**src/rtl/ex_operand_stage.sv**
```systemverilog
// ID/EX pipeline register and ALU operand delivery.
// Resolves RAW hazards by forwarding and inserts load-use bubbles.
module ex_operand_stage #(
    parameter int DW = 32,
    parameter int RW = 5
) (
    input  logic          clk,
    input  logic          reset,
    input  logic          id_valid,
    input  logic [DW-1:0] id_pc,
    input  logic [RW-1:0] id_rs,
    input  logic [RW-1:0] id_rt,
    input  logic [RW-1:0] id_rd,
    input  logic [DW-1:0] id_rs_data,
    input  logic [DW-1:0] id_rt_data,
    input  logic [DW-1:0] id_imm,
    input  logic [4:0]    id_shamt,
    input  logic [5:0]    id_alufun,
    input  logic          id_sign,
    input  logic          id_asel_shamt,
    input  logic          id_bsel_imm,
    input  logic          id_regwrite,
    input  logic          id_memread,
    input  logic          id_memwrite,
    input  logic          flush,
    input  logic          freeze,
    input  logic          mem_regwrite,
    input  logic [RW-1:0] mem_rd,
    input  logic [DW-1:0] mem_result,
    input  logic          wb_regwrite,
    input  logic [RW-1:0] wb_rd,
    input  logic [DW-1:0] wb_data,
    output logic          hazard_stall,
    output logic [DW-1:0] alu_a,
    output logic [DW-1:0] alu_b,
    output logic [5:0]    alu_fun,
    output logic          alu_sign,
    output logic          ex_valid,
    output logic [DW-1:0] ex_pc,
    output logic [RW-1:0] ex_rd,
    output logic          ex_regwrite,
    output logic          ex_memread,
    output logic          ex_memwrite,
    output logic [DW-1:0] ex_store_data
);

    typedef struct packed {
        logic          valid;
        logic [DW-1:0] pc;
        logic [RW-1:0] rs;
        logic [RW-1:0] rt;
        logic [RW-1:0] rd;
        logic [DW-1:0] rs_data;
        logic [DW-1:0] rt_data;
        logic [DW-1:0] imm;
        logic [4:0]    shamt;
        logic [5:0]    alufun;
        logic          sign;
        logic          asel;
        logic          bsel;
        logic          regwrite;
        logic          memread;
        logic          memwrite;
    } id_ex_t;

    id_ex_t ex_q;
    id_ex_t ex_d;
    id_ex_t cap;

    logic          wb_hit_rs;
    logic          wb_hit_rt;
    logic [DW-1:0] fwd_rs;
    logic [DW-1:0] fwd_rt;

    // WB writes in the same cycle ID reads the register file.
    assign wb_hit_rs = wb_regwrite && (wb_rd != '0) && (wb_rd == id_rs);
    assign wb_hit_rt = wb_regwrite && (wb_rd != '0) && (wb_rd == id_rt);

    always_comb begin
        cap          = '0;
        cap.valid    = 1'b1;
        cap.pc       = id_pc;
        cap.rs       = id_rs;
        cap.rt       = id_rt;
        cap.rd       = id_rd;
        cap.rs_data  = wb_hit_rs ? wb_data : id_rs_data;
        cap.rt_data  = wb_hit_rt ? wb_data : id_rt_data;
        cap.imm      = id_imm;
        cap.shamt    = id_shamt;
        cap.alufun   = id_alufun;
        cap.sign     = id_sign;
        cap.asel     = id_asel_shamt;
        cap.bsel     = id_bsel_imm;
        cap.regwrite = id_regwrite;
        cap.memread  = id_memread;
        cap.memwrite = id_memwrite;
    end

    assign hazard_stall = ex_q.valid && ex_q.memread && (ex_q.rd != '0)
                       && id_valid
                       && ((ex_q.rd == id_rs) || (ex_q.rd == id_rt));

    always_comb begin
        ex_d = ex_q;
        if (freeze) begin
            ex_d = ex_q;
        end else if (flush || hazard_stall || !id_valid) begin
            ex_d = '0;
        end else begin
            ex_d = cap;
        end
    end

    always_ff @(posedge clk) begin
        if (reset) begin
            ex_q <= '0;
        end else begin
            ex_q <= ex_d;
        end
    end

    // EX/MEM has priority; register 0 never forwards.
    function automatic logic [DW-1:0] fwd(
        input logic [RW-1:0] idx,
        input logic [DW-1:0] reg_data
    );
        if (mem_regwrite && (mem_rd != '0) && (mem_rd == idx)) begin
            return mem_result;
        end else if (wb_regwrite && (wb_rd != '0) && (wb_rd == idx)) begin
            return wb_data;
        end else begin
            return reg_data;
        end
    endfunction

    assign fwd_rs = fwd(ex_q.rs, ex_q.rs_data);
    assign fwd_rt = fwd(ex_q.rt, ex_q.rt_data);

    assign alu_a         = ex_q.asel ? {{(DW-5){1'b0}}, ex_q.shamt} : fwd_rs;
    assign alu_b         = ex_q.bsel ? ex_q.imm : fwd_rt;
    assign alu_fun       = ex_q.alufun;
    assign alu_sign      = ex_q.sign;
    assign ex_store_data = fwd_rt;

    assign ex_valid    = ex_q.valid;
    assign ex_pc       = ex_q.pc;
    assign ex_rd       = ex_q.rd;
    assign ex_regwrite = ex_q.regwrite;
    assign ex_memread  = ex_q.memread;
    assign ex_memwrite = ex_q.memwrite;

endmodule

```
**config.mk**
```make
export PLATFORM = ihp-sg13g2
export DESIGN_NAME = ex_operand_stage
export DESIGN_NICKNAME = d
export VERILOG_FILES = /design/src/rtl/ex_operand_stage.sv
export SDC_FILE = /design/constraint.sdc
export NUM_CORES = 1
export LEC_CHECK = 0
export ABC_AREA = 1
export BUFFER_PORTS_ARGS = -buffer_cell sg13g2_buf_2
export CORE_MARGIN = 35
export CORE_UTILIZATION = 35
export DETAILED_ROUTE_END_ITERATION = 10
export GPL_ROUTABILITY_DRIVEN = 0
export PLACE_DENSITY_LB_ADDON = 0.25
export SYNTH_ARGS = -nofsm -noshare
export SYNTH_HDL_FRONTEND = slang
export SYNTH_SLANG_ARGS = --single-unit
```
**constraint.sdc**
```tcl
create_clock -name clk -period 1.05 [get_ports clk]
set_clock_uncertainty 0.05 [all_clocks]
set_input_delay 0 -clock clk [delete_from_list [all_inputs] [get_ports clk]]
set_output_delay 0 -clock clk [all_outputs]
set_load 0.01 [all_outputs]
```
==> metrics.md, run 1 <==
| Metric | Value |
|---|---|
| Outcome | `finished with violations` |
| Violated checks | `fanout limit, setup timing` |
| Clock Sink Count | `161` |
| IO Port Bufs | `385` |
| Synthesized flop and latch total | `161` |
| Worst VDD drop | `19.2 mV` |
| Final min period | `1.69 ns` |
| Residual DRC | `0` |
| Maxcap violations | `0` |
| CP arrival | `1.64 ns` |
| Crit Path Max Fanout | `8` |
| Crit end category | `output port` |
| Final worst path period share | `161%` |
| Post-Synthesis Cells | `1502` |
| DIE HEIGHT | `307 µm` |
| Post-synth top area cell | `dfrbpq_1` |
| Fin area | `34700 µm²` |
| Largest net degree at the start of global routing | `17` |
| Final setup vio count | `258` |
| Share of layout cells above drive strength 1 | `41.7%` |
| Slew @ Worst Pin | `0.265 ns` |
| Total Wirelength | `78.7 mm` |
| DP Wirelength | `59.1 mm` |
| Root Buffer | `buf_8` |
| Sw Ratio | `19.8%` |
| GRT Util Overall | `10.3%` |
| Data required, critical path | `1.00 ns` |
| Die ar. | `94200 µm²` |
| Distinct cell type count after synthesis | `23` |
| Dpl cell area | `25700 µm²` |
| First-pass GRT wire length | `108 mm` |
| Router iterations before antenna repair | `5` |
| Post-synth top area share | `40.1%` |
| Max Clock Freq | `591 MHz` |
| P_sw | `0.00359 W` |
| Vias in the first global route | `13500` |
| Comb power frac | `15.4%` |
| Clock Pin Slew Worst Setup and Hold Paths | `0.04 ns` |
| CTS max path bufs | `3` |
| Vias | `13600` |
| Leakage power | `1620 nW` |
| Area of the multi-input gates | `11400 µm²` |
| Final Hold Viols | `0` |
| Relative slew slack | `89.4%` |
| Startpoint Class | `flop` |
| Layout fillers | `2631` |
| Sequential Power Share | `47.2%` |
| Hold Crit Class | `input pin to flop` |
| H-tree levels | `5` |
| TritonCTS clock tree | `built` |
| Total CTS buffers | `49` |
| Syn Area/Cell | `13.1 µm²` |
| Core area | `54600 µm²` |
| Row cnt | `61` |
| IO Count | `386` |
| Post-route worst setup slack | `-0.643 ns` |
| Die Width | `307 µm` |
| # Taps | `0` |
| Initial antenna violation count | `0` |
| Commonest cells post-synth | `nand2_1 (543), a21oi_1 (197), nand3_1 (175)` |
| Pwr Total | `0.0181 W` |
| PD cells | `522 nW/µm²` |
| Register area | `7910 µm²` |
| Nets | `2687` |
| GRT overflow | `0` |
| Type of the worst setup path | `flop to output port` |
| Count leader, synth | `nand2_1` |
| Final Slew Violations | `0` |
| Initial Util | `36.0%` |
| Top cells by area, synth | `dfrbpq_1 (40%), nand2_1 (20%), a21oi_1 (9.1%)` |
| Area Growth Syn to Fin | `76.9%` |
| Yosys warnings | `1` |
| Clock share of power | `37.4%` |
| Sequential area share after synthesis | `40.1%` |
| Power Internal | `0.0145 W` |
| Top FF cell, synth | `dfrbpq_1` |
| Routed Antenna Nets | `0` |
| Ant diodes | `0` |
| Unrepaired setup endpoints after global routing | `true` |
| Pre-CTS WS | `-0.641 ns` |
| Max-fanout violation count | `1` |
| Vias per std cell | `5.54` |
| DRT iter0 DRCs | `1192` |
| Drt wl/cell | `32.2 µm` |
| Clk Latency, worst-skew pair | `0.37 ns` |
| Setup total negative slack | `-102.50 ns` |
| Util after Layout | `63.7%` |
| Syn Std Cell Area | `19600 µm²` |
==> power groups by stage <==
stage	Clock (W)	Combinational, W	Sequential [W]
floorplan	0	0.000834	0.00860
CTS	0.00684	0.00258	0.00855
global placement	0	0.00176	0.00861
detailed placement	0	0.00177	0.00862
global route	0.00714	0.00297	0.00855
finish	0.00679	0.00280	0.00855
==> per-stage QoR <==
stage          hold slack (ns)  cells
2_1_floorplan           0.0595   1662
3_3_place_gp             0.125   2153
3_5_place_dp             0.125   2158
4_1_cts                0.00306   2425
5_1_grt                 0.0375   2446
6_report                0.0483   2446
==> state kept, by name (all words and copies together), names as in the netlist <==
signal       cells
ex_memwrite      1
ex_rd            5
ex_q           113
ex_regwrite      1
ex_memread       1
ex_pc           32
alu_fun          6
ex_valid         1
alu_sign         1
==> worst paths after layout <==
check	slack [ns]	end	start	cells past startpoint
max	-0.64	alu_b[16]	ex_q[121]	11
min	0.05	ex_q[126]	freeze	5
max reg2reg	-0.35	ex_q[14]	ex_rd[0]	11
min reg2reg	0.25	ex_q[94]	ex_q[94]	2
==> layout by cell type, fill, tap and decap left out, drive strengths merged <==
| cell type | n |
|---|---|
| and2 | 33 |
| nand2 | 577 |
| nand2b | 54 |
| o21ai | 59 |
| nor3 | 6 |
| tiehi | 161 |
| nor2 | 10 |
| xnor2 | 27 |
| nor2b | 3 |
| dfrbpq | 161 |
| dlygate4sd3 | 193 |
| nand3 | 175 |
| inv | 20 |
| buf | 757 |
| a21oi | 197 |
| xor2 | 13 |
==> per-layer routing <==
metal   track usage, %  vias to the layer above  wire length (µm)
Metal3            16.8                      498             35500
Metal2            24.6                     6360             39400
Metal4           0.354                        2              3700
Metal5               0                        -                43
Metal1               -                     6693                 -
==> critical path, stage by stage (launching register included) <==
cell      delay [ns]
dfrbpq_2        0.20
xnor2_1         0.10
nand3_1         0.11
nor2b_2         0.09
buf_2           0.11
buf_8           0.09
buf_16          0.08
nand3_1         0.06
nand3_1         0.09
nand3_1         0.14
nand2_1         0.08
buf_2           0.10
==> kinds of logic (layout without fill, tap and decap cells) <==
| family | count (synthesis) | in the layout | synth area share [%] |
|---|---|---|---|
| AO/OA/AOI/OAI | 256 | 256 | 11.8 |
| XOR/XNOR | 40 | 40 | 2.96 |
| buffers and inverters | 186 | 970 | 10.2 |
| flip-flops | 161 | 161 | 40.1 |
| other | 1 | 161 | 0.0369 |
| AND/OR/NAND/NOR | 858 | 858 | 34.9 |
==> timing repair <==
| action | 4_1_cts | 5_1_grt |
|---|---|---|
| hold buffers | 193 | 0 |
| setup endpoints to repair | 258 | 258 |
| pin swaps | 157 | 178 |
| cloned | 0 | 0 |
| hold endpoints to repair | 161 | 0 |
| gates resized for setup | 427 | 154 |
| setup buffers | 26 | 27 |
==> layout make-up <==
type	count	area share, %
clock buffer	50	4.35
clock inverter	1	0.0157
inverter	19	0.339
multi-input combinational	1154	32.7
sequential	161	22.8
tie	161	3.36
timing repair buffer	900	36.5
(Power assumes the default switching activity.)
==> run 2, diff against run 1 <==
--- a/config.mk
+++ b/config.mk
@@ -12,6 +12,7 @@
 export DETAILED_ROUTE_END_ITERATION = 10
 export GPL_ROUTABILITY_DRIVEN = 0
 export PLACE_DENSITY_LB_ADDON = 0.25
+export SLEW_MARGIN = 40
 export SYNTH_ARGS = -nofsm -noshare
 export SYNTH_HDL_FRONTEND = slang
 export SYNTH_SLANG_ARGS = --single-unit
==> constraint.sdc (replaced) <==
create_clock -name clk -period 1.8 [get_ports clk]
set_clock_uncertainty 0.05 [all_clocks]
set_input_delay 0 -clock clk [delete_from_list [all_inputs] [get_ports clk]]
set_output_delay 0 -clock clk [all_outputs]
set_load 0.01 [all_outputs]
==> metrics.md, run 2 (synthesis gave the netlist of run 1 again) <==
| Metric | Value |
|---|---|
| DRT iter0 DRCs | `844` |
| Die Width | `307 µm` |
| Leakage power | `1770 nW` |
| Max-fanout violation count | `1` |
| Total CTS buffers | `49` |
| Share of layout cells above drive strength 1 | `23.7%` |
| Type of the worst setup path | `flop to output port` |
| CP Cell Sequence | `xnor2_1 > nand3_1 > nor2b_2 > nand2_2 > buf_4 > buf_8 > buf_1 > nand2_2 > nand3_1 > nand3_1 > nand2_2 > buf_8` |
| Final setup vio count | `0` |
| Post-route worst setup slack | `0.0446 ns` |
| Area of the multi-input gates | `9820 µm²` |
| Commonest non-fill, non-tap cell in the layout | `nand2_1` |
| Nets | `2615` |
| Max Clock Freq | `570 MHz` |
| Residual DRC | `0` |
| Cells after DPL | `2058` |
| Final min period | `1.76 ns` |
| H-tree levels | `5` |
| Final Non-Filler Cells | `2373` |
| Data required, critical path | `1.75 ns` |
| Initial antenna violation count | `0` |
| Largest net degree at the start of global routing | `17` |
| Worst VDD drop | `15.4 mV` |
| Vias | `12900` |
| GRT Util Overall | `9.90%` |
| DIE HEIGHT | `307 µm` |
| Vias per std cell | `5.42` |
| Row cnt | `61` |
| Max FFs per register | `113` |
| TritonCTS clock tree | `built` |
| First-pass GRT wire length | `104 mm` |
| CTS max path bufs | `3` |
| Final worst path period share | `97.5%` |
| Layout fillers | `3075` |
| Clock Pin Slew Worst Setup and Hold Paths | `0.03 ns` |
| Crit Path Max Fanout | `8` |
| Unrepaired setup endpoints after global routing | `true` |
| Most flops, register | `ex_q` |
| IO Count | `386` |
| Area Growth Syn to Fin | `52.8%` |
| PD cells | `340 nW/µm²` |
| Slew @ Worst Pin | `0.235 ns` |
| Outcome | `finished with violations` |
| Final Slew Violations | `0` |
| Maxcap violations | `0` |
| Final Hold Viols | `0` |
| Router iterations before antenna repair | `6` |
| Die ar. | `94200 µm²` |
| Relative slew slack | `90.6%` |
| Root Buffer | `buf_8` |
| Clock Sink Count | `161` |
| Routed Antenna Nets | `0` |
| Violated checks | `fanout limit` |
| Register area | `7910 µm²` |
| Startpoint Class | `flop` |
| Vias in the first global route | `13200` |
| Drt wl/cell | `31.1 µm` |
| Peak per-stage delay on the critical path | `0.20 ns` |
| Crit end category | `output port` |
| # Taps | `0` |
| CP arrival | `1.71 ns` |
| Initial Util | `36.0%` |
| Total Wirelength | `73.8 mm` |
| Pre-CTS WS | `0.135 ns` |
| GRT overflow | `0` |
| DP Wirelength | `58.1 mm` |
| IO Port Bufs | `385` |
| Core area | `54600 µm²` |
| Slowest CP cell | `dfrbpq_2` |
| Hold Crit Class | `input pin to flop` |
| Most frequent cells in the layout | `nand2_1 (534), buf_2 (402), dlygate4sd3_1 (236)` |
| Ant diodes | `0` |
| Clk Latency, worst-skew pair | `0.37 ns` |
run 2: cell types whose count changed in the layout (fill, tap and decap cells not counted), sizes merged:
cell,before,now
buf,757,641
dlygate4sd3,193,236
run 2: report_power, final:
group	switching [W]	internal (W)
Clock	0.00127	0.00264
Sequential	0.0000352	0.00495
Combinational	0.000618	0.000685
run 2: path summary, 6_finish.rpt:
kind              from  slack (ns)          to  cells after the start
max          ex_q[119]        0.04   alu_b[23]                     12
min           id_valid        0.05    ex_rd[3]                      7
max reg2reg   ex_rd[2]        0.13  alu_fun[3]                     11
min reg2reg   ex_q[96]        0.25    ex_q[96]                      2
run 2: cell type report:
type / count / share of cell area [%]
flip-flops and latches: 161 / 26.4
repair buffers: 828 / 31.6
inverters: 19 / 0.369
clock buffers: 49 / 5.01
multi-input cells: 1154 / 32.7
tie cells: 161 / 3.89
clock inverters: 1 / 0.0181
run 2: per-layer routing:
| metal | vias to the layer above | wire [µm] | share of wire, % | global-route usage [%] |
|---|---|---|---|---|
| Metal2 | 5914 | 35900 | 49 | 23.0 |
| Metal1 | 6534 | - | - | - |
| Metal5 | - | 14 | 0.019 | 0 |
| Metal4 | 5 | 3070 | 4.2 | 0.385 |
| Metal3 | 403 | 34900 | 47 | 16.8 |
run 2: repair_timing:
item	CTS	global route
gates resized for setup	29	62
endpoints found under the hold margin	160	0
pin swaps	6	24
hold buffers	236	0
setup buffers	13	17
endpoints found under the setup margin	91	123
run 2: metrics by stage:
stage / util [%] / hold WS (ns) / TNS (ns) / instance area (µm²) / power [W]
5_1_grt: 55.0 / 0.0605 / -1.00 / 30000 / 0.0105
4_1_cts: 54.0 / 0.0354 / 0 / 29500 / 0.0102
6_report: 55.0 / 0.0501 / 0 / 30000 / 0.0102
3_5_place_dp: 43.7 / 0.129 / 0 / 23900 / 0.00594
2_1_floorplan: - / 0.0595 / 0 / 20800 / 0.00549
3_3_place_gp: 43.7 / 0.124 / 0 / 23900 / 0.00593
run 2: worst max-delay path: cells and delay by family (launching register included):
kind                   cells  cell delay, ns
flip-flops                 1            0.20
AND/OR/NAND/NOR            7            0.68
buffers and inverters      4            0.36
XOR/XNOR                   1            0.10
==> run 3, diff against run 2 <==
==> constraint.sdc (replaced) <==
create_clock -name clk -period 1.8 [get_ports clk]
set_clock_uncertainty 0.05 [all_clocks]
set_input_delay 0.18 -clock clk [delete_from_list [all_inputs] [get_ports clk]]
set_output_delay 0.18 -clock clk [all_outputs]
set_load 0.01 [all_outputs]
==> metrics.md, run 3 (synthesis gave the netlist of run 1 again) <==
| Metric | Value |
|---|---|
| Outcome | `finished with violations` |
| Violated checks | `fanout limit, setup timing` |
| Critical R2R Launch | `ex_rd[3]` |
| Most flops, register | `ex_q` |
| Metal3 routed WL | `34.5 mm` |
| WL Metal4 | `1.78 mm` |
| Root Buffer | `buf_8` |
| CTS max path bufs | `3` |
| Crit-path leading delay family | `simple AND/OR/NAND/NOR gates` |
| Clock Sink Count | `161` |
| Initial antenna violation count | `0` |
| Total Wirelength | `71.2 mm` |
| Hold Crit Class | `input pin to flop` |
| Share of layout cells above drive strength 1 | `25.1%` |
| Slowest CP cell | `dfrbpq_2` |
| WL Metal2 | `35.0 mm` |
| Leakage power | `1850 nW` |
| TritonCTS clock tree | `built` |
| IO Port Bufs | `385` |
| Vias per std cell | `5.40` |
| Routed Antenna Nets | `0` |
| Final min period | `1.94 ns` |
| Clock Pin Slew Worst Setup and Hold Paths | `0.03 ns` |
| DIE HEIGHT | `307 µm` |
| IO Count | `386` |
| Startpoint Class | `flop` |
| Ant diodes | `0` |
| Clk Latency, worst-skew pair | `0.37 ns` |
| Post-route worst setup slack | `-0.135 ns` |
| Slew @ Worst Pin | `0.346 ns` |
| Commonest non-fill, non-tap cell in the layout | `nand2_1` |
| H-tree levels | `5` |
| Most frequent cells in the layout | `nand2_1 (532), buf_2 (404), a21oi_1 (194)` |
| DP Wirelength | `58.5 mm` |
| Final setup vio count | `64` |
| CP arrival | `1.71 ns` |
| Largest net degree at the start of global routing | `17` |
| Die Width | `307 µm` |
| Vias in the first global route | `12600` |
| Relative slew slack | `86.2%` |
| Peak per-stage delay on the critical path | `0.20 ns` |
| Final Slew Violations | `0` |
| Final Non-Filler Cells | `2241` |
| Hold WS | `0.0285 ns` |
| Router iterations before antenna repair | `4` |
| Initial Util | `36.0%` |
| DRT iter0 DRCs | `629` |
| Final worst path period share | `108%` |
| Core area | `54600 µm²` |
| Nets | `2483` |
| Cells after DPL | `2069` |
| Worst VDD drop | `20.7 mV` |
| Drt wl/cell | `31.8 µm` |
| Util after Layout | `51.1%` |
| Final Hold Viols | `0` |
| Residual DRC | `0` |
| Dpl cell area | `24000 µm²` |
| Fin area | `27900 µm²` |
| GRT overflow | `0` |
| # Taps | `0` |
| Unrepaired setup endpoints after global routing | `true` |
| HP Start | `id_rs_data[30]` |
| Data required, critical path | `1.57 ns` |
| GRT Util Overall | `9.54%` |
| Vias | `12100` |
| Crit end category | `output port` |
| CP Cell Sequence | `xor2_1 > nor2_1 > nor2b_2 > buf_1 > nand2_2 > buf_4 > buf_8 > nand2_2 > nand3_1 > nand3_1 > nand2_1 > buf_2` |
| Row cnt | `61` |
| Layout fillers | `3267` |
| Area Growth Syn to Fin | `41.8%` |
| Max Clock Freq | `517 MHz` |
| Total CTS buffers | `49` |
| Max-fanout violation count | `1` |
| Type of the worst setup path | `flop to output port` |
| Maxcap violations | `0` |
| Crit path launch | `ex_q[118]` |
| PD cells | `360 nW/µm²` |
| Crit Path Max Fanout | `7` |
| First-pass GRT wire length | `99.7 mm` |
| Die ar. | `94200 µm²` |
| Max FFs per register | `113` |
| Crit path buf inv count | `4` |
[run 3: final cells by class]
| class | count | area (µm²) | area share, % |
|---|---|---|---|
| clock buffers | 49 | 1500 | 5.40 |
| clock inverters | 1 | 5.44 | 0.0195 |
| inverters | 19 | 111 | 0.397 |
| multi-input cells | 1154 | 9830 | 35.3 |
| flip-flops and latches | 161 | 7900 | 28.4 |
| tie cells | 161 | 1170 | 4.19 |
| repair buffers | 696 | 7340 | 26.3 |
[run 3: routing by layer]
metal | vias up | GRT usage [%] | share of wire, %
Metal5 | - | 0 | 0.059
Metal3 | 255 | 16.7 | 48
Metal4 | 4 | 0.184 | 2.5
Metal2 | 5579 | 21.7 | 49
Metal1 | 6268 | - | -
[run 3: repair_timing]
| item | CTS | global route |
|---|---|---|
| resized for setup | 41 | 34 |
| hold endpoints to repair | 107 | 0 |
| pin swaps | 4 | 11 |
| gates cloned | 0 | 0 |
| endpoints found under the setup margin | 92 | 96 |
| hold buffers | 107 | 0 |
| setup buffers | 8 | 8 |
[run 3: stage by stage]
| stage | power (W) | setup WS, ns | TNS (ns) |
|---|---|---|---|
| floorplan | 0.00549 | 0.532 | 0 |
| CTS | 0.0100 | -0.151 | -6.90 |
| global route | 0.0103 | -0.262 | -14.14 |
| global placement | 0.00594 | 0.0298 | 0 |
| detailed placement | 0.00595 | 0.0586 | 0 |
| finish | 0.0100 | -0.135 | -4.30 |
[run 3: tightest hold or removal path, cell delays in order]
cell and delay [ns]:
buf_2 0.06, nand2_1 0.03, nand2_1 0.05, nand2_1 0.04, a21oi_1 0.05
[run 3: final timing paths]
check,to,slack (ns),depth (start not counted)
worst min-delay path,ex_q[111],0.03,5
worst max register to register,ex_pc[22],0.21,10
worst min register to register,ex_q[107],0.25,2
worst max-delay path,alu_b[6],-0.14,12
[run 3: where the power goes]
group,switching (W),internal (W)
clock,0.00128,0.00264
combinational,0.000589,0.000533
sequential,0.0000352,0.00495
